This run uses the IHP SG13G2 PDK with a modified .lib file. The gates' delay, capacitance and power values were changed, so the results differ from those of the original IHP SG13G2. The other PDK files (.lef, .gds, wire RC) are unchanged.

==> src/rtl/wb_commit_tracer_if.sv <==
// ---------------------------------------------------------------------------
// wb_commit_tracer_if
//
// Purpose : groups the signals a commit tracer observes on the core
//           (writeback commit, memory-stage store, hazard-unit stall/flush)
//           together with the valid/ready drain port of its event FIFO.
//
// Signals :
//   RegWriteW  / WriteRegW / ResultW      writeback register commit
//   MemWriteM  / ALUOutM   / WriteDataM   memory-stage store
//   StallF     / FlushE                   hazard-unit status
//   out_valid  / out_ready / out_data     FIFO head (66-bit entry)
//   out_level                             FIFO occupancy
//
// Modports:
//   master : the side that produces the core signals and consumes entries
//            (core probe plus drain logic, or a testbench)
//   slave  : the tracer itself
// ---------------------------------------------------------------------------
interface wb_commit_tracer_if #(
    parameter int DEPTH = 16
) ();
    logic                     RegWriteW;
    logic [4:0]               WriteRegW;
    logic [31:0]              ResultW;
    logic                     MemWriteM;
    logic [31:0]              ALUOutM;
    logic [31:0]              WriteDataM;
    logic                     StallF;
    logic                     FlushE;
    logic                     out_valid;
    logic                     out_ready;
    logic [65:0]              out_data;
    logic [$clog2(DEPTH):0]   out_level;

    modport master (
        output RegWriteW, WriteRegW, ResultW,
        output MemWriteM, ALUOutM, WriteDataM,
        output StallF, FlushE,
        output out_ready,
        input  out_valid, out_data, out_level
    );

    modport slave (
        input  RegWriteW, WriteRegW, ResultW,
        input  MemWriteM, ALUOutM, WriteDataM,
        input  StallF, FlushE,
        input  out_ready,
        output out_valid, out_data, out_level
    );
endinterface

==> src/rtl/wb_commit_tracer.sv <==
// ---------------------------------------------------------------------------
// wb_commit_tracer
//
// Purpose : passive observer of the pipeline's writeback and memory stages.
//           Every architectural register commit (writes to $0 excluded) is
//           pushed into a FIFO as a 66-bit entry {kind, tag, data}; the
//           FIFO is drained through a valid/ready port. Free-running cycle,
//           stall, flush and commit counters are kept alongside.
//
// Entry format:
//   [65:64] kind : 2'b01 register commit, 2'b10 store
//   [63:32] tag  : zero-extended destination register, or store address
//   [31:0]  data : result value, or store data
//
// Ports:
//   ref_clk       in   core clock, rising-edge active
//   reset         in   asynchronous active-high reset, clears all state
//   clear         in   synchronous clear of FIFO, counters and overflow
//   bus           slave modport of wb_commit_tracer_if (core signals + drain)
//   overflow      out  sticky: an event was dropped because the FIFO was full
//   cycle_count   out  edges since reset/clear
//   stall_count   out  edges with StallF=1
//   flush_count   out  edges with FlushE=1
//   commit_count  out  register events accepted into the FIFO
//
// Optional feature:
//   `define WB_COMMIT_TRACER_STORE_TRACE_EN to also capture stores
//   (MemWriteM) as kind 2'b10 entries. When both a register commit and a
//   store arrive on one edge the register entry goes first; the store is
//   only kept when two slots are free. Without the macro the store inputs
//   are ignored.
//
// Parameters:
//   DEPTH  FIFO entries, power of two, >= 2
//   CNT_W  counter width; all counters wrap
// ---------------------------------------------------------------------------
module wb_commit_tracer #(
    parameter int DEPTH = 16,
    parameter int CNT_W = 32
) (
    input  logic             ref_clk,
    input  logic             reset,
    input  logic             clear,
    wb_commit_tracer_if.slave bus,
    output logic             overflow,
    output logic [CNT_W-1:0] cycle_count,
    output logic [CNT_W-1:0] stall_count,
    output logic [CNT_W-1:0] flush_count,
    output logic [CNT_W-1:0] commit_count
);

    localparam int AW = $clog2(DEPTH);
    // One extra pointer bit distinguishes full from empty.
    localparam int PW = AW + 1;

    localparam logic [1:0] KIND_REG   = 2'b01;
    localparam logic [1:0] KIND_STORE = 2'b10;

    // -----------------------------------------------------------------------
    // State
    // -----------------------------------------------------------------------
    logic [PW-1:0]    wr_ptr_q, wr_ptr_d;
    logic [PW-1:0]    rd_ptr_q, rd_ptr_d;
    logic             overflow_q, overflow_d;
    logic [CNT_W-1:0] cycle_q, cycle_d;
    logic [CNT_W-1:0] stall_q, stall_d;
    logic [CNT_W-1:0] flush_q, flush_d;
    logic [CNT_W-1:0] commit_q, commit_d;

    // Entry storage carries no reset: only the pointers decide what is live.
    logic [65:0]      mem_q [DEPTH];

    // -----------------------------------------------------------------------
    // Derived FIFO status
    // -----------------------------------------------------------------------
    logic [PW-1:0]    level;
    logic             not_empty;
    logic             pop;
    logic [PW-1:0]    free_slots;

    assign level      = wr_ptr_q - rd_ptr_q;
    assign not_empty  = (level != '0);
    assign pop        = not_empty && bus.out_ready;
    // A pop on this edge frees its slot for a push on the same edge.
    assign free_slots = PW'(DEPTH) - level + PW'(pop);

    // -----------------------------------------------------------------------
    // Event detection and entry formatting
    // -----------------------------------------------------------------------
    logic        reg_ev;
    logic        st_ev;
    logic [65:0] reg_entry;
    logic [65:0] st_entry;

    assign reg_ev    = bus.RegWriteW && (bus.WriteRegW != 5'd0);
    assign reg_entry = {KIND_REG, 27'd0, bus.WriteRegW, bus.ResultW};

`ifdef WB_COMMIT_TRACER_STORE_TRACE_EN
    assign st_ev    = bus.MemWriteM;
    assign st_entry = {KIND_STORE, bus.ALUOutM, bus.WriteDataM};
`else
    // Store inputs are observed but deliberately discarded in this build.
    logic unused_store_inputs;
    assign unused_store_inputs = ^{bus.MemWriteM, bus.ALUOutM, bus.WriteDataM, KIND_STORE};
    assign st_ev    = 1'b0;
    assign st_entry = '0;
`endif

    // -----------------------------------------------------------------------
    // Push arbitration
    // The register entry is always considered first; a store then needs a
    // slot beyond the one the register entry may have taken.
    // -----------------------------------------------------------------------
    logic reg_push;
    logic st_push;
    logic drop;

    always_comb begin
        reg_push = 1'b0;
        st_push  = 1'b0;
        drop     = 1'b0;
        if (reg_ev) begin
            if (free_slots >= PW'(1)) begin
                reg_push = 1'b1;
            end else begin
                drop = 1'b1;
            end
        end
        if (st_ev) begin
            if (free_slots >= (reg_push ? PW'(2) : PW'(1))) begin
                st_push = 1'b1;
            end else begin
                drop = 1'b1;
            end
        end
    end

    // Write addresses: the store lands one slot after a same-edge register entry.
    logic [AW-1:0] reg_addr;
    logic [AW-1:0] st_addr;

    assign reg_addr = wr_ptr_q[AW-1:0];
    assign st_addr  = wr_ptr_q[AW-1:0] + AW'(reg_push);

    // -----------------------------------------------------------------------
    // Next-state logic; clear overrides every push, pop and count.
    // -----------------------------------------------------------------------
    always_comb begin
        wr_ptr_d   = wr_ptr_q + PW'(reg_push) + PW'(st_push);
        rd_ptr_d   = rd_ptr_q + PW'(pop);
        overflow_d = overflow_q | drop;
        cycle_d    = cycle_q + CNT_W'(1);
        stall_d    = stall_q + CNT_W'(bus.StallF);
        flush_d    = flush_q + CNT_W'(bus.FlushE);
        commit_d   = commit_q + CNT_W'(reg_push);
        if (clear) begin
            wr_ptr_d   = '0;
            rd_ptr_d   = '0;
            overflow_d = 1'b0;
            cycle_d    = '0;
            stall_d    = '0;
            flush_d    = '0;
            commit_d   = '0;
        end
    end

    always_ff @(posedge ref_clk or posedge reset) begin
        if (reset) begin
            wr_ptr_q   <= '0;
            rd_ptr_q   <= '0;
            overflow_q <= 1'b0;
            cycle_q    <= '0;
            stall_q    <= '0;
            flush_q    <= '0;
            commit_q   <= '0;
        end else begin
            wr_ptr_q   <= wr_ptr_d;
            rd_ptr_q   <= rd_ptr_d;
            overflow_q <= overflow_d;
            cycle_q    <= cycle_d;
            stall_q    <= stall_d;
            flush_q    <= flush_d;
            commit_q   <= commit_d;
        end
    end

    // Entry storage: written only for accepted events.
    always_ff @(posedge ref_clk) begin
        if (!clear && !reset) begin
            if (reg_push) begin
                mem_q[reg_addr] <= reg_entry;
            end
            if (st_push) begin
                mem_q[st_addr] <= st_entry;
            end
        end
    end

    // -----------------------------------------------------------------------
    // Outputs
    // Head entry is combinational and masked to zero when empty, so it reads
    // zero as soon as an asynchronous reset clears the pointers.
    // -----------------------------------------------------------------------
    assign bus.out_valid  = not_empty;
    assign bus.out_data   = not_empty ? mem_q[rd_ptr_q[AW-1:0]] : 66'd0;
    assign bus.out_level  = level;

    assign overflow     = overflow_q;
    assign cycle_count  = cycle_q;
    assign stall_count  = stall_q;
    assign flush_count  = flush_q;
    assign commit_count = commit_q;

endmodule

==> src/flat_wrapper.sv <==
// flat-port wrapper written by rule: the top's interface ports become plain ports
module wb_commit_tracer_flat 
#(
    parameter int DEPTH = 16,
    parameter int CNT_W = 32
)
  (ref_clk, reset, clear, overflow, cycle_count, stall_count, flush_count, commit_count, bus_RegWriteW, bus_WriteRegW, bus_ResultW, bus_MemWriteM, bus_ALUOutM, bus_WriteDataM, bus_StallF, bus_FlushE, bus_out_ready, bus_out_valid, bus_out_data, bus_out_level);
  wb_commit_tracer_if #(.DEPTH(DEPTH)) bus_i ();
  input  logic ref_clk;
  input  logic reset;
  input  logic clear;
  output logic overflow;
  output logic [CNT_W-1:0] cycle_count;
  output logic [CNT_W-1:0] stall_count;
  output logic [CNT_W-1:0] flush_count;
  output logic [CNT_W-1:0] commit_count;
  input wire logic [$bits(bus_i.RegWriteW)-1:0] bus_RegWriteW;
  input wire logic [$bits(bus_i.WriteRegW)-1:0] bus_WriteRegW;
  input wire logic [$bits(bus_i.ResultW)-1:0] bus_ResultW;
  input wire logic [$bits(bus_i.MemWriteM)-1:0] bus_MemWriteM;
  input wire logic [$bits(bus_i.ALUOutM)-1:0] bus_ALUOutM;
  input wire logic [$bits(bus_i.WriteDataM)-1:0] bus_WriteDataM;
  input wire logic [$bits(bus_i.StallF)-1:0] bus_StallF;
  input wire logic [$bits(bus_i.FlushE)-1:0] bus_FlushE;
  input wire logic [$bits(bus_i.out_ready)-1:0] bus_out_ready;
  output wire logic [$bits(bus_i.out_valid)-1:0] bus_out_valid;
  output wire logic [$bits(bus_i.out_data)-1:0] bus_out_data;
  output wire logic [$bits(bus_i.out_level)-1:0] bus_out_level;
  assign bus_i.RegWriteW = bus_RegWriteW;
  assign bus_i.WriteRegW = bus_WriteRegW;
  assign bus_i.ResultW = bus_ResultW;
  assign bus_i.MemWriteM = bus_MemWriteM;
  assign bus_i.ALUOutM = bus_ALUOutM;
  assign bus_i.WriteDataM = bus_WriteDataM;
  assign bus_i.StallF = bus_StallF;
  assign bus_i.FlushE = bus_FlushE;
  assign bus_i.out_ready = bus_out_ready;
  assign bus_out_valid = bus_i.out_valid;
  assign bus_out_data = bus_i.out_data;
  assign bus_out_level = bus_i.out_level;
  wb_commit_tracer #(.DEPTH(DEPTH), .CNT_W(CNT_W)) u_core (.ref_clk(ref_clk), .reset(reset), .clear(clear), .bus(bus_i), .overflow(overflow), .cycle_count(cycle_count), .stall_count(stall_count), .flush_count(flush_count), .commit_count(commit_count));
endmodule
==> config.mk <==
export PLATFORM = ihp-sg13g2
export DESIGN_NAME = wb_commit_tracer_flat
export DESIGN_NICKNAME = d
export VERILOG_FILES = /design/src/rtl/wb_commit_tracer_if.sv /design/src/rtl/wb_commit_tracer.sv /design/src/flat_wrapper.sv
export SDC_FILE = /design/constraint.sdc
export NUM_CORES = 1
export LEC_CHECK = 0
export BUFFER_PORTS_ARGS = -buffer_cell sg13g2_buf_1
export CORE_ASPECT_RATIO = 0.7
export CORE_MARGIN = 22
export CORE_UTILIZATION = 35
export CTS_CLUSTER_SIZE = 6
export DETAILED_ROUTE_END_ITERATION = 12
export LIB_FILES = /design/modified/sg13g2_stdcell_typ_1p20V_25C.lib
export REMOVE_ABC_BUFFERS = 1
export SKIP_CTS_REPAIR_TIMING = 1
export SLEW_MARGIN = 15
export SYNTH_ARGS = -nofsm -noshare
export SYNTH_HDL_FRONTEND = slang
export SYNTH_SLANG_ARGS = --single-unit
export TNS_END_PERCENT = 100
==> constraint.sdc <==
create_clock -name ref_clk -period 4.8 [get_ports ref_clk]
set_input_delay 0.96 -clock ref_clk [delete_from_list [all_inputs] [get_ports ref_clk]]
set_output_delay 0.96 -clock ref_clk [all_outputs]
set_load 0.02 [all_outputs]
==> ihp-sg13g2_excerpts/config.mk <==
# From ihp-sg13g2/config.mk (excerpt)
# The design's config.mk overrides what is set with ?=.
export DONT_USE_CELLS += \
sg13g2_lgcp_1 \
sg13g2_sighold \
sg13g2_slgcp_1 \
sg13g2_dfrbp_2
export IO_PLACER_V ?= Metal2
export IO_PLACER_H ?= Metal3
export CORE_MARGIN ?= 17.5
export PLACE_DENSITY ?= 0.65
export MIN_ROUTING_LAYER    ?= Metal2
export MAX_ROUTING_LAYER    ?= Metal5
==> ihp-sg13g2_excerpts/tech.lef <==
# From ihp-sg13g2/lef/sg13g2_tech.lef (excerpt)
LAYER Metal2
  TYPE ROUTING ;
  DIRECTION VERTICAL ;
  PITCH 0.48 ;
  WIDTH 0.20 ;
END Metal2
LAYER Metal3
  TYPE ROUTING ;
  DIRECTION HORIZONTAL ;
  PITCH 0.42 ;
  WIDTH 0.20 ;
END Metal3
LAYER Metal4
  TYPE ROUTING ;
  DIRECTION VERTICAL ;
  PITCH 0.48 ;
  WIDTH 0.20 ;
END Metal4
LAYER Metal5
  TYPE ROUTING ;
  DIRECTION HORIZONTAL ;
  PITCH 0.42 ;
  WIDTH 0.20 ;
END Metal5
# From ihp-sg13g2/lef/sg13g2_stdcell.lef (excerpt)
SITE CoreSite
  CLASS CORE ;
  SIZE 0.48 BY 3.78 ;
END CoreSite
==> ihp-sg13g2_excerpts/setRC.tcl <==
# From ihp-sg13g2/setRC.tcl (excerpt)
# kohm/um and pF/um, for estimates until the routed wires are extracted.
set_layer_rc -layer Metal2 -resistance 2.53519E-03 -capacitance 1.69121E-04
set_layer_rc -layer Metal3 -resistance 1.54329E-03 -capacitance 1.82832E-04
set_layer_rc -layer Metal4 -resistance 6.31424E-04 -capacitance 1.66454E-04
set_layer_rc -layer Metal5 -resistance 6.84051E-04 -capacitance 8.57431E-05
set_wire_rc -signal -resistance 2.07259E-03 -capacitance 1.73072E-04
set_wire_rc -clock -resistance 2.48603E-03 -capacitance 1.44812E-04
==> ihp-sg13g2_excerpts/modified/cells.lib <==
/* modified .lib: these are not the original PDK's values */
/* Excerpt of the modified library that the flow read. It holds, for a selection of cell families,
   the type with the most instances after synthesis of the first run. It also covers part of the
   worst setup path after layout of the first run. Some of that path's arcs have their delay table,
   with only the index points near the path's slews and loads. Of an arc's conditions, only those
   that set its delay on the path are kept. Further tables are examples, with their first few index
   points only. Other cells, attributes and tables are omitted. */
/* /design/modified/sg13g2_stdcell_typ_1p20V_25C.lib (modified) */
library (sg13g2_stdcell_typ_1p20V_25C) {
  delay_model : table_lookup;
  capacitive_load_unit (1,pf);
  leakage_power_unit : "1pW";
  time_unit : "1ns";
  voltage_unit : "1V";
  nom_voltage : 1.2;
  power_lut_template (POWER_7x7ds1) {
    variable_1 : input_transition_time;
    variable_2 : total_output_net_capacitance;
  }
  lu_table_template (TIMING_DELAY_7x7ds1) {
    variable_1 : input_net_transition;
    variable_2 : total_output_net_capacitance;
  }
  power_lut_template (passive_POWER_7x1ds1) {
    variable_1 : input_transition_time;
  }
  cell (sg13g2_a21oi_1) {
    area : 9.072;
    cell_leakage_power : 95.0159;
    pin (Y) {
      direction : "output";
      function : "!((A1*A2)+B1)";
      max_capacitance : 0.3;
      timing () {
        related_pin : "A1";
        timing_sense : negative_unate;
        timing_type : combinational;
        cell_rise (TIMING_DELAY_7x7ds1) {
          index_1 ("0.0186, 0.0966, 0.174");
          index_2 ("0.001, 0.0234");
          values ( \
            "0.0389355, 0.148323", \
            "0.0602977, 0.175264", \
            "0.0719914, 0.197915" \
          );
        }
      }
    }
    pin (A1) {
      direction : "input";
      capacitance : 0.00198919;
    }
    pin (A2) {
      direction : "input";
      capacitance : 0.00201266;
    }
    pin (B1) {
      direction : "input";
      capacitance : 0.00189967;
    }
  }
  cell (sg13g2_and2_1) {
    area : 9.072;
    cell_leakage_power : 105.96;
    pin (X) {
      direction : "output";
      function : "(A*B)";
      max_capacitance : 0.3;
      timing () {
        related_pin : "A";
        timing_sense : positive_unate;
        timing_type : combinational;
        cell_rise (TIMING_DELAY_7x7ds1) {
          index_1 ("0.0186, 0.0966, 0.174");
          index_2 ("0.001, 0.0234, 0.039");
          values ( \
            "0.0775681, 0.158046, 0.209178", \
            "0.11523, 0.196847, 0.24789", \
            "0.139945, 0.222528, 0.273836" \
          );
        }
      }
    }
    pin (A) {
      direction : "input";
      capacitance : 0.00211032;
    }
    pin (B) {
      direction : "input";
      capacitance : 0.00210498;
    }
  }
  cell (sg13g2_buf_1) {
    area : 7.2576;
    cell_leakage_power : 114.73;
    pin (X) {
      direction : "output";
      function : "A";
      max_capacitance : 0.3;
      timing () {
        related_pin : "A";
        timing_sense : positive_unate;
        timing_type : combinational;
        cell_rise (TIMING_DELAY_7x7ds1) {
          index_1 ("0.0186, 0.0966, 0.174, 0.3294");
          index_2 ("0.0234, 0.039, 0.0648, 0.108");
          values ( \
            "0.122234, 0.168424, 0.244668, 0.372027", \
            "0.158182, 0.204448, 0.280571, 0.408125", \
            "0.181026, 0.227204, 0.303456, 0.430839", \
            "0.214866, 0.260957, 0.336865, 0.464099" \
          );
        }
      }
      internal_power () {
        related_pin : "A";
        rise_power (POWER_7x7ds1) {
          index_1 ("0.0186, 0.0966");
          index_2 ("0.001, 0.0234");
          values ( \
            "0.00777161, 0.00832921", \
            "0.00740255, 0.00785959" \
          );
        }
      }
    }
    pin (A) {
      direction : "input";
      capacitance : 0.00183335;
    }
  }
  cell (sg13g2_dfrbpq_1) {
    area : 48.9888;
    cell_leakage_power : 633.04;
    pin (Q) {
      direction : "output";
      function : "IQ";
      max_capacitance : 0.3;
      timing () {
        related_pin : "CLK";
        timing_sense : non_unate;
        timing_type : rising_edge;
        cell_rise (TIMING_DELAY_7x7ds1) {
          index_1 ("0.0186, 0.0966, 0.174");
          index_2 ("0.039, 0.0648");
          values ( \
            "0.225141, 0.286231", \
            "0.257664, 0.318449", \
            "0.27937, 0.340146" \
          );
        }
      }
    }
    pin (CLK) {
      direction : "input";
      capacitance : 0.00274198;
      internal_power () {
        rise_power (passive_POWER_7x1ds1) {
          index_1 ("0.0186, 0.0966, 0.174");
          values ( \
            "0.0107154, 0.0103407, 0.0103663" \
          );
        }
      }
    }
    pin (D) {
      direction : "input";
      capacitance : 0.00140542;
    }
    pin (RESET_B) {
      direction : "input";
      capacitance : 0.00503579;
    }
    ff (IQ,IQN) {
      clear : "RESET_B'";
      clocked_on : "CLK";
      next_state : "D";
    }
  }
  cell (sg13g2_inv_1) {
    area : 5.4432;
    cell_leakage_power : 54.8128;
    pin (Y) {
      direction : "output";
      function : "!(A)";
      max_capacitance : 0.3;
      timing () {
        related_pin : "A";
        timing_sense : negative_unate;
        timing_type : combinational;
        cell_rise (TIMING_DELAY_7x7ds1) {
          index_1 ("0.0186, 0.0966, 0.174");
          index_2 ("0.001, 0.0234, 0.039");
          values ( \
            "0.0261172, 0.107819, 0.162734", \
            "0.0505884, 0.161771, 0.218874", \
            "0.0628133, 0.204508, 0.268271" \
          );
        }
      }
    }
    pin (A) {
      direction : "input";
      capacitance : 0.00206456;
    }
  }
  cell (sg13g2_mux2_1) {
    area : 18.144;
    cell_leakage_power : 280.826;
    pin (X) {
      direction : "output";
      function : "(!S*A0)+(S*A1)";
      max_capacitance : 0.3;
      internal_power () {
        related_pin : "S";
        rise_power (POWER_7x7ds1) {
          index_1 ("0.0186, 0.0966");
          index_2 ("0.001, 0.0234, 0.039");
          values ( \
            "0.00807833, 0.00841706, 0.00844153", \
            "0.00799703, 0.00831859, 0.00837057" \
          );
        }
      }
    }
    pin (A0) {
      direction : "input";
      capacitance : 0.00222444;
    }
    pin (A1) {
      direction : "input";
      capacitance : 0.00230769;
    }
    pin (S) {
      direction : "input";
      capacitance : 0.00404025;
    }
  }
  cell (sg13g2_mux4_1) {
    area : 38.1024;
    pin (X) {
      direction : "output";
      function : "(A0*(!S0*!S1))+(A1*(S0*!S1))+(A2*(!S0*S1))+(A3*(S0*S1))";
      max_capacitance : 0.3;
      timing () {
        related_pin : "A0";
        timing_sense : positive_unate;
        timing_type : combinational;
        cell_rise (TIMING_DELAY_7x7ds1) {
          index_1 ("0.0186, 0.0966");
          index_2 ("0.001, 0.0234, 0.039");
          values ( \
            "0.158117, 0.249751, 0.301463", \
            "0.196013, 0.287802, 0.339534" \
          );
        }
      }
      timing () {
        related_pin : "S1";
        timing_sense : positive_unate;
        timing_type : combinational;
        when : "(!A1 * A3 * S0)";
        cell_rise (TIMING_DELAY_7x7ds1) {
          index_1 ("0.174, 0.3294, 0.6408");
          index_2 ("0.001, 0.0234, 0.039");
          values ( \
            "0.142277, 0.235658, 0.287592", \
            "0.174716, 0.271917, 0.323999", \
            "0.219509, 0.325917, 0.377803" \
          );
        }
      }
    }
    pin (A0) {
      direction : "input";
      capacitance : 0.00222592;
    }
    pin (A1) {
      direction : "input";
      capacitance : 0.00220779;
    }
    pin (A2) {
      direction : "input";
      capacitance : 0.00222484;
    }
    pin (A3) {
      direction : "input";
      capacitance : 0.00227425;
    }
    pin (S0) {
      direction : "input";
      capacitance : 0.00659902;
    }
    pin (S1) {
      direction : "input";
      capacitance : 0.00401444;
    }
  }
  cell (sg13g2_nand4_1) {
    area : 10.8864;
    cell_leakage_power : 53.1116;
    pin (Y) {
      direction : "output";
      function : "!(A*B*C*D)";
      max_capacitance : 0.3;
      timing () {
        related_pin : "A";
        timing_sense : negative_unate;
        timing_type : combinational;
        cell_rise (TIMING_DELAY_7x7ds1) {
          index_1 ("0.0186, 0.0966, 0.174");
          index_2 ("0.001, 0.0234, 0.039");
          values ( \
            "0.0209859, 0.0698793, 0.103172", \
            "0.0404445, 0.103178, 0.137476", \
            "0.0501051, 0.129733, 0.167855" \
          );
        }
      }
    }
    pin (A) {
      direction : "input";
      capacitance : 0.00246909;
    }
    pin (B) {
      direction : "input";
      capacitance : 0.00258889;
    }
    pin (C) {
      direction : "input";
      capacitance : 0.002605;
    }
    pin (D) {
      direction : "input";
      capacitance : 0.00257943;
    }
  }
  cell (sg13g2_nor2_1) {
    area : 7.2576;
    cell_leakage_power : 50.5833;
    pin (Y) {
      direction : "output";
      function : "!(A+B)";
      max_capacitance : 0.3;
    }
    pin (A) {
      direction : "input";
      capacitance : 0.00228051;
    }
    pin (B) {
      direction : "input";
      capacitance : 0.00218929;
    }
  }
  cell (sg13g2_nor2b_1) {
    area : 9.072;
    pin (Y) {
      direction : "output";
      function : "!(A+!B_N)";
      max_capacitance : 0.3;
      timing () {
        related_pin : "B_N";
        timing_sense : positive_unate;
        timing_type : combinational;
        cell_rise (TIMING_DELAY_7x7ds1) {
          index_1 ("0.0186, 0.0966");
          index_2 ("0.001, 0.0234");
          values ( \
            "0.101366, 0.286511", \
            "0.148655, 0.334149" \
          );
        }
      }
    }
    pin (A) {
      direction : "input";
      capacitance : 0.00219261;
    }
    pin (B_N) {
      direction : "input";
      capacitance : 0.00169945;
    }
  }
  cell (sg13g2_o21ai_1) {
    area : 9.072;
    cell_leakage_power : 110.177;
    pin (Y) {
      direction : "output";
      function : "!((A1+A2)*B1)";
      max_capacitance : 0.3;
      timing () {
        related_pin : "A1";
        timing_sense : negative_unate;
        timing_type : combinational;
        cell_rise (TIMING_DELAY_7x7ds1) {
          index_1 ("0.0186, 0.0966");
          index_2 ("0.001, 0.0234, 0.039");
          values ( \
            "0.0728572, 0.243753, 0.360773", \
            "0.10393, 0.279075, 0.396402" \
          );
        }
      }
    }
    pin (A1) {
      direction : "input";
      capacitance : 0.0023938;
    }
    pin (A2) {
      direction : "input";
      capacitance : 0.00237183;
    }
    pin (B1) {
      direction : "input";
      capacitance : 0.00227884;
    }
  }
  cell (sg13g2_or3_1) {
    area : 12.7008;
    cell_leakage_power : 91.4423;
    pin (X) {
      direction : "output";
      function : "(A+B+C)";
      max_capacitance : 0.3;
      timing () {
        related_pin : "A";
        timing_sense : positive_unate;
        timing_type : combinational;
        cell_rise (TIMING_DELAY_7x7ds1) {
          index_1 ("0.0186, 0.0966");
          index_2 ("0.001, 0.0234, 0.039");
          values ( \
            "0.0916701, 0.18772, 0.249788", \
            "0.149728, 0.246337, 0.308349" \
          );
        }
      }
    }
    pin (A) {
      direction : "input";
      capacitance : 0.00197161;
    }
    pin (B) {
      direction : "input";
      capacitance : 0.001921;
    }
    pin (C) {
      direction : "input";
      capacitance : 0.00182634;
    }
  }
  cell (sg13g2_tiehi) {
    area : 7.2576;
    cell_leakage_power : 52.8402;
    pin (L_HI) {
      direction : "output";
      function : "1";
    }
  }
  cell (sg13g2_xnor2_1) {
    area : 14.5152;
    cell_leakage_power : 159.709;
    pin (Y) {
      direction : "output";
      function : "!(A^B)";
      max_capacitance : 0.3;
      timing () {
        related_pin : "A";
        timing_sense : non_unate;
        timing_type : combinational;
        cell_rise (TIMING_DELAY_7x7ds1) {
          index_1 ("0.0186, 0.0966, 0.174");
          index_2 ("0.001, 0.0234, 0.039");
          values ( \
            "0.0598357, 0.205057, 0.303982", \
            "0.0901316, 0.240441, 0.339767", \
            "0.108952, 0.271004, 0.371187" \
          );
        }
      }
    }
    pin (A) {
      direction : "input";
      capacitance : 0.00444121;
    }
    pin (B) {
      direction : "input";
      capacitance : 0.00401976;
    }
  }
}
Results with the modified .lib:
# Yosys cells after proc, flatten, opt, wreduce, memory -nomap -nowiden
# Memory sizes are Yosys's and may differ from the RTL's.
# Index checks and enable logic that the tools add are counted.
op_classes:
  n_addsub: 9
  order_cmp: 1
  n_mux: 15
  bitwise_logic: 1
  n_reduce_logical: 7
ops:
  columns: ["operator", "n"]
  rows:
  - ["$mux W32", 4]
  - ["$add A32 B1 Y32", 3]
  - ["$mux W66", 1]
  - ["$add A32 B1 Y32 const B", 1]
  - ["$add A5 B1 Y5", 3]
  - ["$mux W5", 2]
  - ["$reduce_bool A5 Y1", 2]
  - ["$mux W1", 8]
  - ["$ge A5 B1 Y1 const B", 1]
  - ["$sub A5 B5 Y5", 1]
  - ["$sub A5 B5 Y5 const A", 1]
  - ["$logic_and A1 B1 Y1", 3]
  - ["$logic_not A1 Y1", 2]
  - ["$or A1 B1 Y1", 1]
word_totals:
  regBits: 139
  mem_bits_rw: 592
  inputBits: 109
  out_inout_bits: 201
  elab_cells: 41
  memories: 1
memory_table:
  columns: ["memory", "depth", "width", "read_ports", "rd_ports_with_merged_regs", "wr", "line", "source"]
  rows:
  - ["u_core.mem_q", 16, 37, 1, 0, 1, "wb_commit_tracer.sv:71", "logic [65:0] mem_q [DEPTH];"]

# Longest topological paths before layout
# Gate-level depths: netlist of the first run.
logic_depth:
  ltp_word: 10
  ltp_mapped: 15
  mapped_depth_nobuf: 7

# Least setup slack after synthesis of the first run
# Ideal clock, no wire load.
synth_path:
  kind: "reg-to-output"
  start: "reg u_core.rd_ptr_q[3]"
  end: "out bus_out_data[64]"
  arrival_time_ns: 1.490
  t_required_ns: 3.840
  slack_ns: 2.350
  path_stages_with_launch: 14
  n_path_buf: 7
  cell_sequence: "dfrbpq_1 > buf_8 > xnor2_1 > buf_4 > nor2b_1 > a22oi_1 > buf_2 > a221oi_1 > and3_1 > buf_1 > buf_2 > buf_2 > inv_1 > buf_1"
synth_via:
  elab_chain_len: 3
synth_lines:
  columns: ["element", "line", "source"]
  rows:
  - ["start, declared", "wb_commit_tracer.sv:63", "logic [PW-1:0] rd_ptr_q, rd_ptr_d;"]
  - ["start signal, assigned", "wb_commit_tracer.sv:178", "rd_ptr_q <= rd_ptr_d;"]
  - ["$sub A5 B5 Y5", "wb_commit_tracer.sv:81", "assign level = wr_ptr_q - rd_ptr_q;"]
  - ["$reduce_bool A5 Y1", "wb_commit_tracer.sv:82", "assign not_empty = (level != '0);"]
  - ["named net bus_out_valid", "flat_wrapper.sv:26", "output wire logic [$bits(bus_i.out_valid)-1:0] bus_out_valid;"]
  - ["$mux W66", "wb_commit_tracer.sv:205", "assign bus.out_data = not_empty ? mem_q[rd_ptr_q[AW-1:0]] : 66'd0;"]
  - ["end, declared", "flat_wrapper.sv:27", "output wire logic [$bits(bus_i.out_data)-1:0] bus_out_data;"]
# The timed path passes the listed nets, and every way through them passes these cells.

# Worst setup path after layout of the first run
layout_path:
  start: "reg u_core.rd_ptr_q[0]"
  end: "out bus_out_data[31]"
layout_via:
  elab_chain_len: 3
  word_cells_on_any_way: 4
  cone_classes: "add/sub: 1; mux: 1; reduce/logical: 1; memory: 1"
layout_lines:
  columns: ["element", "line"]
  rows:
  - ["$sub A5 B5 Y5", "wb_commit_tracer.sv:81"]
  - ["$reduce_bool A5 Y1", "wb_commit_tracer.sv:82"]
  - ["$mux W66 *", "wb_commit_tracer.sv:205"]
# Mark *: on every way between the ends. The rest lies on a longest branch, timed or not.

# Use of the excerpt's cells after synthesis of the first run
synth_cell_usage:
  columns: ["cell", "n", "total_area_um2"]
  rows:
  - ["dfrbpq_1", 731, 35810.8]
  - ["mux2_1", 601, 10904.5]
  - ["buf_1", 240, 1741.8]
  - ["mux4_1", 185, 7048.9]
  - ["nor2_1", 122, 885.4]
  - ["nor2b_1", 52, 471.7]
  - ["xnor2_1", 51, 740.3]
  - ["nand4_1", 45, 489.9]
  - ["a21oi_1", 43, 390.1]
  - ["o21ai_1", 39, 353.8]
  - ["or3_1", 31, 393.7]
  - ["inv_1", 30, 163.3]
  - ["and2_1", 24, 217.7]
  - ["tiehi", 1, 7.3]
  - ["types not in the excerpt (21)", 338, 4690.1]
  - ["total", 2533, 64309.5]

# Slew, load and delay along the final worst setup path of the first run
# Loads are pin plus wire capacitance. Wire resistance can move a delay away from a plain table lookup.
layout_path_start:
  kind: "reg-to-output"
  launch_clock_arrival_ns: 0.4068
layout_path_arcs:
  columns: ["cell", "arc", "edges", "wire_delay_in_ns", "input_transition_ns", "fanout", "load_cap_pF", "cell_delay_ns", "out_arrival_ns"]
  rows:
  - ["dfrbpq_1", "CLK->Q", "rise->rise", 0.0000, 0.0228, 8, 0.0637, 0.2844, 0.6912]
  - ["buf_1", "A->X", "rise->rise", 0.0019, 0.2226, 5, 0.0353, 0.2264, 0.9195]
  - ["buf_1", "A->X", "rise->rise", 0.0004, 0.1593, 8, 0.0527, 0.2624, 1.1822]
  - ["buf_1", "A->X", "rise->rise", 0.0016, 0.2326, 7, 0.0456, 0.2587, 1.4425]
  - ["buf_1", "A->X", "rise->rise", 0.0013, 0.2026, 7, 0.0523, 0.2722, 1.7160]
  - ["buf_1", "A->X", "rise->rise", 0.0008, 0.2308, 8, 0.0522, 0.2774, 1.9943]
  - ["mux4_1", "S1->X", "rise->rise", 0.0019, 0.2306, 1, 0.0096, 0.1905, 2.1867]
  - ["mux4_1", "A0->X", "rise->rise", 0.0002, 0.0732, 1, 0.0066, 0.2076, 2.3945]
  - ["nor2b_1", "B_N->Y", "rise->rise", 0.0001, 0.0636, 1, 0.0143, 0.2386, 2.6331]
  - ["buf_1", "A->X", "rise->rise", 0.0003, 0.2028, 1, 0.0237, 0.1878, 2.8212]
layout_path_end:
  arrival_time_ns: 2.8216
  t_required_ns: 3.8400
  slack_ns: 1.0184

Results with the modified .lib:
==> flow_results.xml, run 1 <==
<?xml version="1.0" encoding="UTF-8"?>
<metrics>
  <group name="finish">
    <metric name="n_antenna_cell" unit="">0</metric>
    <metric name="layout.nets" unit="">3597</metric>
    <metric name="layout.cell_area.non_filler" unit="um^2">76700</metric>
    <metric name="drive_gt1_frac" unit="">0.0550</metric>
    <metric name="num-fill-cells" unit="">10343</metric>
    <metric name="areaGrowthSynthToFinish" unit="%">19.2</metric>
    <metric name="instances_no_fill" unit="">3493</metric>
  </group>
  <group name="placed_design">
    <metric name="dp_hpwl" unit="um">89000</metric>
    <metric name="finalWeightedCongestion" unit="">0.522</metric>
    <metric name="placed_area" unit="um^2">68600</metric>
    <metric name="total_placed_cells_including_tap_cells" unit="">3315</metric>
    <metric name="dp_worst_setup_slack" unit="ps">1230</metric>
    <metric name="number_of_i_o_port_buffers" unit="">216</metric>
  </group>
  <group name="detailed_routing">
    <metric name="finalWirelength" unit="um">120000</metric>
    <metric name="postRouteAntennaNets" unit="">0</metric>
    <metric name="routed_wire_length_per_instance" unit="um">34.3</metric>
    <metric name="drt_pass1_iterations" unit="">4</metric>
    <metric name="drc" unit="">0</metric>
    <metric name="drtIter0Drc" unit="">763</metric>
    <metric name="drt-vias-per-instance" unit="">5.93</metric>
    <metric name="vias" unit="">20719</metric>
  </group>
  <group name="job">
    <metric name="maxCapViolations" unit="">0</metric>
  </group>
  <group name="setup_path">
    <metric name="crit_path_cell_trace" unit="">buf_1 -&gt; buf_1 -&gt; buf_1 -&gt; buf_1 -&gt; buf_1 -&gt; mux4_1 -&gt; mux4_1 -&gt; nor2b_1 -&gt; buf_1</metric>
    <metric name="worst-path-max-fanout" unit="">8</metric>
    <metric name="startpoint_type" unit="">flip-flop</metric>
    <metric name="cpMaxStageDelayCell" unit="">sg13g2_dfrbpq_1</metric>
    <metric name="worst_r2r_startpoint" unit="">u_core.rd_ptr_q[0]</metric>
    <metric name="reg2reg_to" unit="">u_core.mem_q[5][7]</metric>
    <metric name="timing.critical_path.from" unit="">u_core.rd_ptr_q[0]</metric>
    <metric name="critPathCapture" unit="">bus_out_data[31]</metric>
    <metric name="setup.worst_path.class" unit="">reg -&gt; out</metric>
    <metric name="path_depth" unit="">9</metric>
    <metric name="worstSetupEndpointType" unit="">output pin</metric>
    <metric name="critical_path_buf_inv_count" unit="">6</metric>
    <metric name="critPathTopFamily" unit="">buffers and inverters</metric>
    <metric name="timing.critical_path.mode_cell" unit="">sg13g2_buf_1</metric>
    <metric name="timing.critical_path.slowest_cell_delay" unit="ps">280</metric>
    <metric name="worstPathArrival" unit="ps">2820</metric>
    <metric name="critPathRequiredTime" unit="ps">3840</metric>
    <metric name="reg2reg_slack" unit="ps">1690</metric>
    <metric name="worstRegToRegCells" unit="">11</metric>
  </group>
  <group name="clock_tree">
    <metric name="numClockSinks" unit="">731</metric>
    <metric name="cts-root-to-sink-buffers" unit="">4</metric>
    <metric name="cts_inserted_buffers" unit="">171</metric>
    <metric name="worst_skew_pair.late_latency" unit="ps">410</metric>
    <metric name="clockRootBuffer" unit="">sg13g2_buf_16</metric>
    <metric name="clk_transition_reported_paths" unit="ps">20</metric>
    <metric name="tritoncts" unit="">done</metric>
    <metric name="cts-htree-levels" unit="">5</metric>
  </group>
  <group name="min_path">
    <metric name="worstHoldPathCells" unit="">2</metric>
    <metric name="hold_path_class" unit="">reg -&gt; reg</metric>
  </group>
  <group name="timing">
    <metric name="achievable_clock_frequency" unit="GHz">0.264</metric>
    <metric name="slew_headroom" unit="">0.657</metric>
    <metric name="hold_viol_final" unit="">0</metric>
    <metric name="fin_crit_sh" unit="">0.788</metric>
    <metric name="tightestPinTransition" unit="ps">860</metric>
    <metric name="rsz0062_at_grt" unit="">false</metric>
    <metric name="fanout_violations" unit="">1</metric>
    <metric name="fin_worst_hold_slack" unit="ps">257</metric>
    <metric name="timing.final.setup_violations" unit="">0</metric>
    <metric name="skew" unit="ps">20.5</metric>
    <metric name="final_max_slew_viol_count" unit="">0</metric>
    <metric name="setup_ws" unit="ps">1020</metric>
    <metric name="final.min_clock_period" unit="ps">3780</metric>
  </group>
  <group name="die">
    <metric name="die_area" unit="um^2">224000</metric>
    <metric name="num_io_pins" unit="">310</metric>
    <metric name="row_count" unit="">94</metric>
    <metric name="core" unit="um^2">182000</metric>
    <metric name="floorplan.tapcells" unit="">0</metric>
    <metric name="floorplan.die.width" unit="um">556</metric>
    <metric name="floorplan.die.height" unit="um">403</metric>
    <metric name="initial_utilization" unit="">0.353</metric>
  </group>
  <group name="logic_synthesis">
    <metric name="yosys_register_bits" unit="">731</metric>
    <metric name="ys_warn_count" unit="">1</metric>
    <metric name="count_of_cell_types_in_the_netlist" unit="">35</metric>
    <metric name="synth.avg_cell_area" unit="um^2">25.4</metric>
    <metric name="mappedNetlistArea" unit="um^2">64300</metric>
    <metric name="synth_seq_area_share" unit="">0.557</metric>
    <metric name="cell_count_after_synthesis" unit="">2533</metric>
  </group>
  <group name="status">
    <metric name="violations_in_the_final_reports" unit="">fanout limit</metric>
    <metric name="run_status" unit="">finished with violations</metric>
  </group>
  <group name="grt">
    <metric name="grt_usage" unit="">0.0683</metric>
    <metric name="antenna_violations_before_repair" unit="">4</metric>
    <metric name="grt_start_max_net_pins" unit="">17</metric>
    <metric name="first_pass_grt_wire_length" unit="um">177000</metric>
    <metric name="grt-ovfl-total" unit="">0</metric>
    <metric name="first_global_vias" unit="">22788</metric>
  </group>
  <group name="pwr">
    <metric name="power_leakage" unit="nW">6680</metric>
    <metric name="vdd_drop_max" unit="mV">12.0</metric>
    <metric name="cellPowerDensity" unit="nW/um^2">263</metric>
  </group>
</metrics>
-- worst min-delay path, delay by kind of cell, from the launching register on --
kind	cells	cell delay [ps]
AO/OA/AOI/OAI	1	40
AND/OR/NAND/NOR	1	40
flip-flops	1	150
-- worst min path at each step --
stage,slack [ps],startpoint,end
6_report,260,u_core.overflow,u_core.overflow
3_3_place_gp,250,u_core.overflow,u_core.overflow
5_1_grt,280,u_core.commit_count[31],u_core.commit_count[31]
2_1_floorplan,240,u_core.rd_ptr_q[4],u_core.rd_ptr_q[4]
3_5_place_dp,240,u_core.overflow,u_core.overflow
4_1_cts,260,u_core.overflow,u_core.overflow
-- layout make-up --
type                       count  area, um^2  area share
sequential                   731       35800       0.467
multi-input combinational   1414       24400       0.318
clock buffer                 178        8040       0.105
tie                          620        4500      0.0587
timing repair buffer         520        3790      0.0495
inverter                      30         163     0.00213
-- Yosys cell counts, drive strengths merged --
cell type	n	share of area
dfrbpq	731	0.56
mux2	601	0.17
buf	356	0.062
mux4	185	0.11
nor2	123	0.014
nor2b	52	0.0073
xnor2	51	0.012
xor2	51	0.012
nand2	45	0.0051
nand4	45	0.0076
a21oi	43	0.0061
nand3	43	0.0061
o21ai	39	0.0055
or3	31	0.0061
inv	30	0.0025
and2	24	0.0034
nor3	17	0.0024
and4	13	0.0029
and3	10	0.0020
nor4	9	0.0020
or4	9	0.0020
nand2b	6	0.00085
a221oi	4	0.00090
nand3b	4	0.00079
a21o	3	0.00059
a22oi	3	0.00051
or2	3	0.00042
tiehi	1	0.00011
tielo	1	0.00011
-- cells by family after synthesis --
| family | synth area share |
|---|---|
| buffers and inverters | 0.0642 |
| other | 0.000226 |
| xor gates and xnor gates | 0.0230 |
| and+or+nand+nor | 0.0630 |
| DFF | 0.557 |
| muxes | 0.279 |
| AOI/OAI and AO/OA | 0.0136 |
-- where the power goes --
| group | internal [mW] | switching, mW | total (mW) |
|---|---|---|---|
| combinational | 1.02 | 0.939 | 1.95 |
| sequential | 8.67 | 0.159 | 8.83 |
| clock | 7.29 | 2.05 | 9.34 |
| total | 17.0 | 3.15 | 20.1 |
-- sequential cells by signal, summed over array words and instances, names as in the netlist --
register,flops
u_core.overflow,1
u_core.mem_q,592
u_core.rd_ptr_q,5
u_core.commit_count,32
u_core.stall_count,32
u_core.wr_ptr_q,5
u_core.cycle_count,32
u_core.flush_count,32
-- per-layer routing --
metal   wire [um]  vias up  GRT usage
Metal1          -    11065          -
Metal2      58600     9505      0.148
Metal3      60400      141      0.127
Metal4        700        8   0.000112
Metal5         43        -          0
-- through the flow --
stage	TNS, ps	power [mW]	utilization
2_1_floorplan	-522460	10.4	-
3_3_place_gp	0	10.9	0.377
5_1_grt	0	20.7	0.421
4_1_cts	0	20.2	0.421
6_report	0	20.1	0.421
3_5_place_dp	0	10.9	0.377
-- cells in the final DEF (no fill, tap or decap), types with 28 or more instances in the layout --
cell	netlist	routed
sg13g2_nor2_1	122	122
sg13g2_mux2_1	601	601
sg13g2_dfrbpq_1	731	731
sg13g2_mux4_1	185	185
sg13g2_tiehi	1	592
sg13g2_buf_1	240	510
sg13g2_xor2_1	51	51
sg13g2_buf_16	19	177
sg13g2_nand4_1	45	45
sg13g2_nand3_1	43	43
sg13g2_xnor2_1	51	51
sg13g2_nand2_1	45	45
sg13g2_tielo	1	28
sg13g2_a21oi_1	43	43
sg13g2_inv_1	30	30
sg13g2_or3_1	31	31
sg13g2_nor2b_1	52	52
sg13g2_o21ai_1	39	39
Power figures use the tool's default switching activity.
==> run 2, diff against run 1 <==
Clock period 4.8 ns to 3.1 ns, I/O delays scaled along.
Results with the modified .lib:
==> flow_results.xml, run 2 (synthesis results as in run 1) <==
<?xml version="1.0" encoding="UTF-8"?>
<metrics>
  <group name="status">
    <metric name="run_status" unit="">finished with violations</metric>
    <metric name="violations_in_the_final_reports" unit="">fanout limit</metric>
  </group>
  <group name="setup_path">
    <metric name="reg2reg_slack" unit="ps">340</metric>
    <metric name="startpoint_type" unit="">flip-flop</metric>
    <metric name="timing.critical_path.slowest_cell_delay" unit="ps">260</metric>
    <metric name="cpMaxStageDelayCell" unit="">sg13g2_xnor2_1</metric>
    <metric name="reg2reg_to" unit="">u_core.mem_q[10][32]</metric>
    <metric name="worst-path-max-fanout" unit="">8</metric>
    <metric name="path_depth" unit="">11</metric>
    <metric name="worstPathArrival" unit="ps">2270</metric>
    <metric name="worstSetupEndpointType" unit="">output pin</metric>
    <metric name="worst_r2r_startpoint" unit="">u_core.wr_ptr_q[3]</metric>
    <metric name="critical_path_buf_inv_count" unit="">5</metric>
    <metric name="critPathRequiredTime" unit="ps">2480</metric>
    <metric name="worstRegToRegCells" unit="">10</metric>
    <metric name="crit_path_cell_trace" unit="">xnor2_1 -&gt; and4_1 -&gt; o21ai_1 -&gt; a221oi_1 -&gt; and3_2 -&gt; buf_2 -&gt; buf_4 -&gt; buf_2 -&gt; buf_1 -&gt; nor2b_1 -&gt; buf_1</metric>
    <metric name="critPathTopFamily" unit="">buffers and inverters</metric>
    <metric name="timing.critical_path.from" unit="">u_core.wr_ptr_q[3]</metric>
    <metric name="critPathCapture" unit="">bus_out_data[21]</metric>
    <metric name="setup.worst_path.class" unit="">reg -&gt; out</metric>
  </group>
  <group name="clock_tree">
    <metric name="cts-root-to-sink-buffers" unit="">4</metric>
    <metric name="cts_inserted_buffers" unit="">171</metric>
    <metric name="worst_skew_pair.late_latency" unit="ps">400</metric>
    <metric name="clockRootBuffer" unit="">sg13g2_buf_16</metric>
    <metric name="tritoncts" unit="">done</metric>
    <metric name="clk_transition_reported_paths" unit="ps">20</metric>
    <metric name="numClockSinks" unit="">731</metric>
    <metric name="cts-htree-levels" unit="">5</metric>
  </group>
  <group name="pwr">
    <metric name="power.combinational.fraction" unit="">0.099</metric>
    <metric name="total_switching_power" unit="mW">4.87</metric>
    <metric name="p_int" unit="mW">26.3</metric>
    <metric name="power_leakage" unit="nW">6670</metric>
    <metric name="switching_share" unit="">0.156</metric>
    <metric name="cellPowerDensity" unit="nW/um^2">405</metric>
    <metric name="fin_total_pwr" unit="mW">31.2</metric>
    <metric name="vdd_drop_max" unit="mV">5.99</metric>
    <metric name="power.share.clock" unit="">0.463</metric>
    <metric name="power.sequential.fraction" unit="">0.438</metric>
  </group>
  <group name="finish">
    <metric name="layout.nets" unit="">3648</metric>
    <metric name="final_core_utilization" unit="">0.424</metric>
    <metric name="registers.top_by_ff_count" unit="">u_core.mem_q</metric>
    <metric name="largest_register_ff_count" unit="">592</metric>
    <metric name="drive_gt1_frac" unit="">0.0688</metric>
    <metric name="layout_commonest_cell" unit="">sg13g2_dfrbpq_1</metric>
    <metric name="n_antenna_cell" unit="">0</metric>
    <metric name="areaGrowthSynthToFinish" unit="%">20.0</metric>
    <metric name="layout_common_cells" unit="">731 x sg13g2_dfrbpq_1, 601 x sg13g2_mux2_1, 592 x sg13g2_tiehi</metric>
  </group>
  <group name="detailed_routing">
    <metric name="drt-vias-per-instance" unit="">5.88</metric>
    <metric name="vias" unit="">20847</metric>
    <metric name="drt_pass1_iterations" unit="">5</metric>
    <metric name="finalWirelength" unit="um">122000</metric>
    <metric name="routed_wire_length_per_instance" unit="um">34.3</metric>
    <metric name="drc" unit="">0</metric>
    <metric name="drtIter0Drc" unit="">621</metric>
    <metric name="postRouteAntennaNets" unit="">0</metric>
  </group>
  <group name="timing">
    <metric name="achievable_clock_frequency" unit="GHz">0.346</metric>
    <metric name="final.min_clock_period" unit="ps">2890</metric>
    <metric name="tightestPinTransition" unit="ps">900</metric>
    <metric name="fin_crit_sh" unit="">0.932</metric>
    <metric name="skew" unit="ps">12.3</metric>
    <metric name="slew_headroom" unit="">0.641</metric>
    <metric name="final_max_slew_viol_count" unit="">0</metric>
    <metric name="fanout_violations" unit="">1</metric>
    <metric name="timing.final.setup_violations" unit="">0</metric>
    <metric name="hold_viol_final" unit="">0</metric>
    <metric name="setup_ws" unit="ps">210</metric>
  </group>
  <group name="placed_design">
    <metric name="number_of_i_o_port_buffers" unit="">216</metric>
    <metric name="dp_worst_setup_slack" unit="ps">222</metric>
    <metric name="finalWeightedCongestion" unit="">0.522</metric>
    <metric name="dp_hpwl" unit="um">90600</metric>
  </group>
  <group name="grt">
    <metric name="first_pass_grt_wire_length" unit="um">181000</metric>
    <metric name="first_global_vias" unit="">23351</metric>
    <metric name="antenna_violations_before_repair" unit="">1</metric>
    <metric name="grt_start_max_net_pins" unit="">17</metric>
    <metric name="grt_usage" unit="">0.0698</metric>
    <metric name="grt-ovfl-total" unit="">0</metric>
  </group>
  <group name="min_path">
    <metric name="hold_path_class" unit="">reg -&gt; reg</metric>
  </group>
  <group name="die">
    <metric name="die_area" unit="um^2">224000</metric>
    <metric name="row_count" unit="">94</metric>
    <metric name="floorplan.die.width" unit="um">556</metric>
    <metric name="core" unit="um^2">182000</metric>
    <metric name="floorplan.tapcells" unit="">0</metric>
    <metric name="initial_utilization" unit="">0.353</metric>
    <metric name="floorplan.die.height" unit="um">403</metric>
    <metric name="num_io_pins" unit="">310</metric>
  </group>
  <group name="job">
    <metric name="maxCapViolations" unit="">0</metric>
  </group>
</metrics>
-- run 2: cell count changes in the layout (fill, tap and decap cells not counted), sizes merged --
cell  change
buf      +51
-- run 2: power groups by stage --
stage | Clock [mW] | Sequential [mW] | Combinational (mW)
finish | 14.4 | 13.7 | 3.10
global route | 14.9 | 13.7 | 3.43
CTS | 14.5 | 13.7 | 3.15
detailed placement | 0 | 13.8 | 3.13
global placement | 0 | 13.8 | 3.12
floorplan | 0 | 13.8 | 2.25
-- run 2: worst min-delay path by stage --
stage                  startpoint            endpoint  cells past startpoint  slack [ps]
6_report          u_core.overflow     u_core.overflow                      2         250
5_1_grt           u_core.overflow     u_core.overflow                      2         280
4_1_cts           u_core.overflow     u_core.overflow                      2         250
3_5_place_dp      u_core.overflow     u_core.overflow                      2         250
3_3_place_gp      u_core.overflow     u_core.overflow                      2         250
2_1_floorplan  u_core.rd_ptr_q[4]  u_core.rd_ptr_q[4]                      2         240
-- run 2: final cells by class --
| cell class | instances | area [um^2] |
|---|---|---|
| flip-flops and latches | 731 | 35800 |
| multi-input cells | 1414 | 24400 |
| repair buffers | 571 | 4260 |
| fillers | 10284 | 105000 |
| tie cells | 620 | 4500 |
| inverters | 30 | 163 |
| clock buffers | 178 | 8040 |
-- run 2: layer usage --
metal   vias to the layer above  GRT usage  wire (um)
Metal1                    11174          -          -
Metal2                     9557      0.150      59200
Metal3                      110      0.131      61800
Metal4                        6          0        475
Metal5                        -          0        112
-- run 2: stage by stage --
stage          hold WS [ps]   TNS, ps  instances  instance area, um^2
6_report                254         0       3544                77100
5_1_grt                 276     -4.48       3544                77100
4_1_cts                 249     -2530       3542                77100
3_5_place_dp            247         0       3364                69000
3_3_place_gp            246         0       3364                69000
2_1_floorplan           242  -1737040       2795                64800
-- run 2: worst register-to-register path: cells and delay by family, from the launching register on --
family	cells	stage delay, ps
compound gates	2	280
xor+xnor	1	260
simple gates	3	1000
flops	1	220
buf+inv	3	650
mux	1	220
==> run 3, diff against run 2 <==
Settings changed: MAX_ROUTING_LAYER set to Metal4.
Results with the modified .lib:
==> flow_results.xml, run 3 (synthesis results as in run 1) <==
<?xml version="1.0" encoding="UTF-8"?>
<metrics>
  <group name="timing">
    <metric name="fanout_violations" unit="">1</metric>
    <metric name="tightestPinTransition" unit="ps">940</metric>
    <metric name="totalNegativeSetupSlack" unit="ps">0</metric>
    <metric name="final.min_clock_period" unit="ps">2890</metric>
    <metric name="skew" unit="ps">12.2</metric>
    <metric name="hold_viol_final" unit="">0</metric>
    <metric name="fin_crit_sh" unit="">0.931</metric>
    <metric name="timing.final.setup_violations" unit="">0</metric>
    <metric name="slew_headroom" unit="">0.625</metric>
    <metric name="rsz0062_at_grt" unit="">false</metric>
    <metric name="achievable_clock_frequency" unit="GHz">0.347</metric>
    <metric name="final_max_slew_viol_count" unit="">0</metric>
  </group>
  <group name="setup_path">
    <metric name="critPathTopFamily" unit="">buffers and inverters</metric>
    <metric name="setup.worst_path.class" unit="">reg -&gt; out</metric>
    <metric name="critPathRequiredTime" unit="ps">2480</metric>
    <metric name="worst-path-max-fanout" unit="">8</metric>
    <metric name="critical_path_buf_inv_count" unit="">5</metric>
    <metric name="worstPathArrival" unit="ps">2270</metric>
    <metric name="cpMaxStageDelayCell" unit="">sg13g2_xnor2_1</metric>
    <metric name="timing.critical_path.slowest_cell_delay" unit="ps">260</metric>
    <metric name="crit_path_cell_trace" unit="">xnor2_1 -&gt; and4_1 -&gt; o21ai_1 -&gt; a221oi_1 -&gt; and3_2 -&gt; buf_2 -&gt; buf_4 -&gt; buf_2 -&gt; buf_1 -&gt; nor2b_1 -&gt; buf_1</metric>
    <metric name="worstSetupEndpointType" unit="">output pin</metric>
    <metric name="startpoint_type" unit="">flip-flop</metric>
  </group>
  <group name="pwr">
    <metric name="power.sequential.fraction" unit="">0.438</metric>
    <metric name="total_switching_power" unit="mW">4.86</metric>
    <metric name="p_int" unit="mW">26.3</metric>
    <metric name="power.combinational.fraction" unit="">0.099</metric>
    <metric name="power.share.clock" unit="">0.462</metric>
    <metric name="switching_share" unit="">0.156</metric>
    <metric name="vdd_drop_max" unit="mV">6.01</metric>
    <metric name="power_leakage" unit="nW">6670</metric>
    <metric name="cellPowerDensity" unit="nW/um^2">405</metric>
  </group>
  <group name="detailed_routing">
    <metric name="drc" unit="">0</metric>
    <metric name="metal2_length" unit="um">59200</metric>
    <metric name="finalWirelength" unit="um">122000</metric>
    <metric name="drt-vias-per-instance" unit="">5.88</metric>
    <metric name="metal4_wirelength" unit="um">568</metric>
    <metric name="postRouteAntennaNets" unit="">0</metric>
    <metric name="drt_pass1_iterations" unit="">5</metric>
    <metric name="dr_wl_metal3" unit="um">61900</metric>
    <metric name="routed_wire_length_per_instance" unit="um">34.3</metric>
    <metric name="drtIter0Drc" unit="">614</metric>
    <metric name="vias" unit="">20857</metric>
  </group>
  <group name="finish">
    <metric name="drive_gt1_frac" unit="">0.0688</metric>
    <metric name="largest_register_ff_count" unit="">592</metric>
    <metric name="layout.nets" unit="">3648</metric>
    <metric name="layout_commonest_cell" unit="">sg13g2_dfrbpq_1</metric>
    <metric name="layout_common_cells" unit="">731 x sg13g2_dfrbpq_1, 601 x sg13g2_mux2_1, 592 x sg13g2_tiehi</metric>
    <metric name="final_core_utilization" unit="">0.424</metric>
    <metric name="areaGrowthSynthToFinish" unit="%">20.0</metric>
    <metric name="registers.top_by_ff_count" unit="">u_core.mem_q</metric>
  </group>
  <group name="clock_tree">
    <metric name="clockRootBuffer" unit="">sg13g2_buf_16</metric>
    <metric name="cts-htree-levels" unit="">5</metric>
    <metric name="worst_skew_pair.late_latency" unit="ps">400</metric>
    <metric name="clk_transition_reported_paths" unit="ps">20</metric>
    <metric name="tritoncts" unit="">done</metric>
    <metric name="cts_inserted_buffers" unit="">171</metric>
    <metric name="cts-root-to-sink-buffers" unit="">4</metric>
    <metric name="numClockSinks" unit="">731</metric>
  </group>
  <group name="min_path">
    <metric name="hold_path_class" unit="">reg -&gt; reg</metric>
  </group>
  <group name="grt">
    <metric name="grt-ovfl-total" unit="">0</metric>
    <metric name="grt_start_max_net_pins" unit="">17</metric>
    <metric name="grt_usage" unit="">0.0964</metric>
    <metric name="first_global_vias" unit="">23492</metric>
    <metric name="antenna_violations_before_repair" unit="">1</metric>
    <metric name="first_pass_grt_wire_length" unit="um">181000</metric>
  </group>
  <group name="die">
    <metric name="num_io_pins" unit="">310</metric>
    <metric name="die_area" unit="um^2">224000</metric>
    <metric name="core" unit="um^2">182000</metric>
    <metric name="floorplan.tapcells" unit="">0</metric>
    <metric name="floorplan.die.height" unit="um">403</metric>
    <metric name="floorplan.die.width" unit="um">556</metric>
    <metric name="initial_utilization" unit="">0.353</metric>
    <metric name="row_count" unit="">94</metric>
  </group>
  <group name="status">
    <metric name="violations_in_the_final_reports" unit="">fanout limit</metric>
    <metric name="run_status" unit="">finished with violations</metric>
  </group>
  <group name="placed_design">
    <metric name="number_of_i_o_port_buffers" unit="">216</metric>
    <metric name="finalWeightedCongestion" unit="">0.647</metric>
    <metric name="dp_hpwl" unit="um">90600</metric>
  </group>
  <group name="job">
    <metric name="maxCapViolations" unit="">0</metric>
  </group>
</metrics>
[run 3: cell count changes in the layout (fill, tap and decap cells not counted)]
cell	previous run	this run
sg13g2_antennanp	0	1
[run 3: worst register-to-register path: cells and delay by family, from the launching register on]
kind / cells / stage delay [ps]
xor+xnor: 1 / 260
simple gates: 3 / 1120
compound gates: 2 / 280
mux: 1 / 250
flops: 1 / 220
buf+inv: 2 / 540
[run 3: power groups by stage]
stage | logic (mW) | registers (mW) | clock network [mW]
after global placement | 3.12 | 13.8 | 0
after floorplan | 2.25 | 13.8 | 0
after detailed placement | 3.13 | 13.8 | 0
final | 3.10 | 13.7 | 14.4
after CTS | 3.15 | 13.7 | 14.5
after global routing | 3.43 | 13.7 | 14.9
[run 3: final cells by class]
| class | instances | area, um^2 |
|---|---|---|
| Fill cell | 10283 | 105000 |
| Sequential cell | 731 | 35800 |
| Multi-Input combinational cell | 1414 | 24400 |
| Clock buffer | 178 | 8040 |
| Tie cell | 620 | 4500 |
| Timing Repair Buffer | 571 | 4260 |
| Inverter | 30 | 163 |
| Antenna cell | 1 | 5.44 |
[run 3: final timing paths]
check / from / cells past startpoint / slack (ps) / endpoint
min in group asynchronous: reset / 3 / 780 / u_core.stall_count[13]
max in group asynchronous: reset / 5 / 1680 / u_core.cycle_count[5]
hold / removal: u_core.overflow / 2 / 250 / u_core.overflow
hold reg to reg: u_core.overflow / 2 / 250 / u_core.overflow
setup reg to reg: u_core.wr_ptr_q[3] / 9 / 340 / u_core.mem_q[11][36]
setup / recovery: u_core.wr_ptr_q[3] / 11 / 210 / bus_out_data[21]
[run 3: metal layers]
| metal | global-route usage | share of wire | vias up |
|---|---|---|---|
| Metal1 | - | - | 11163 |
| Metal2 | 0.150 | 0.49 | 9569 |
| Metal3 | 0.130 | 0.51 | 125 |
| Metal4 | 0.0000374 | 0.0047 | 0 |
| Metal5 | - | 0 | - |
[run 3: through the flow]
step / cell area, um^2 / hold slack, ps / setup WS [ps] / total power [mW] / cells
2_1_floorplan: 64800 / 242 / -3320 / 16.0 / 2795
4_1_cts: 77100 / 249 / -188 / 31.4 / 3542
6_report: 77100 / 254 / 214 / 31.2 / 3545
3_3_place_gp: 69000 / 246 / 260 / 16.9 / 3364
3_5_place_dp: 69000 / 247 / 222 / 16.9 / 3364
5_1_grt: 77100 / 276 / 1.38 / 32.1 / 3545
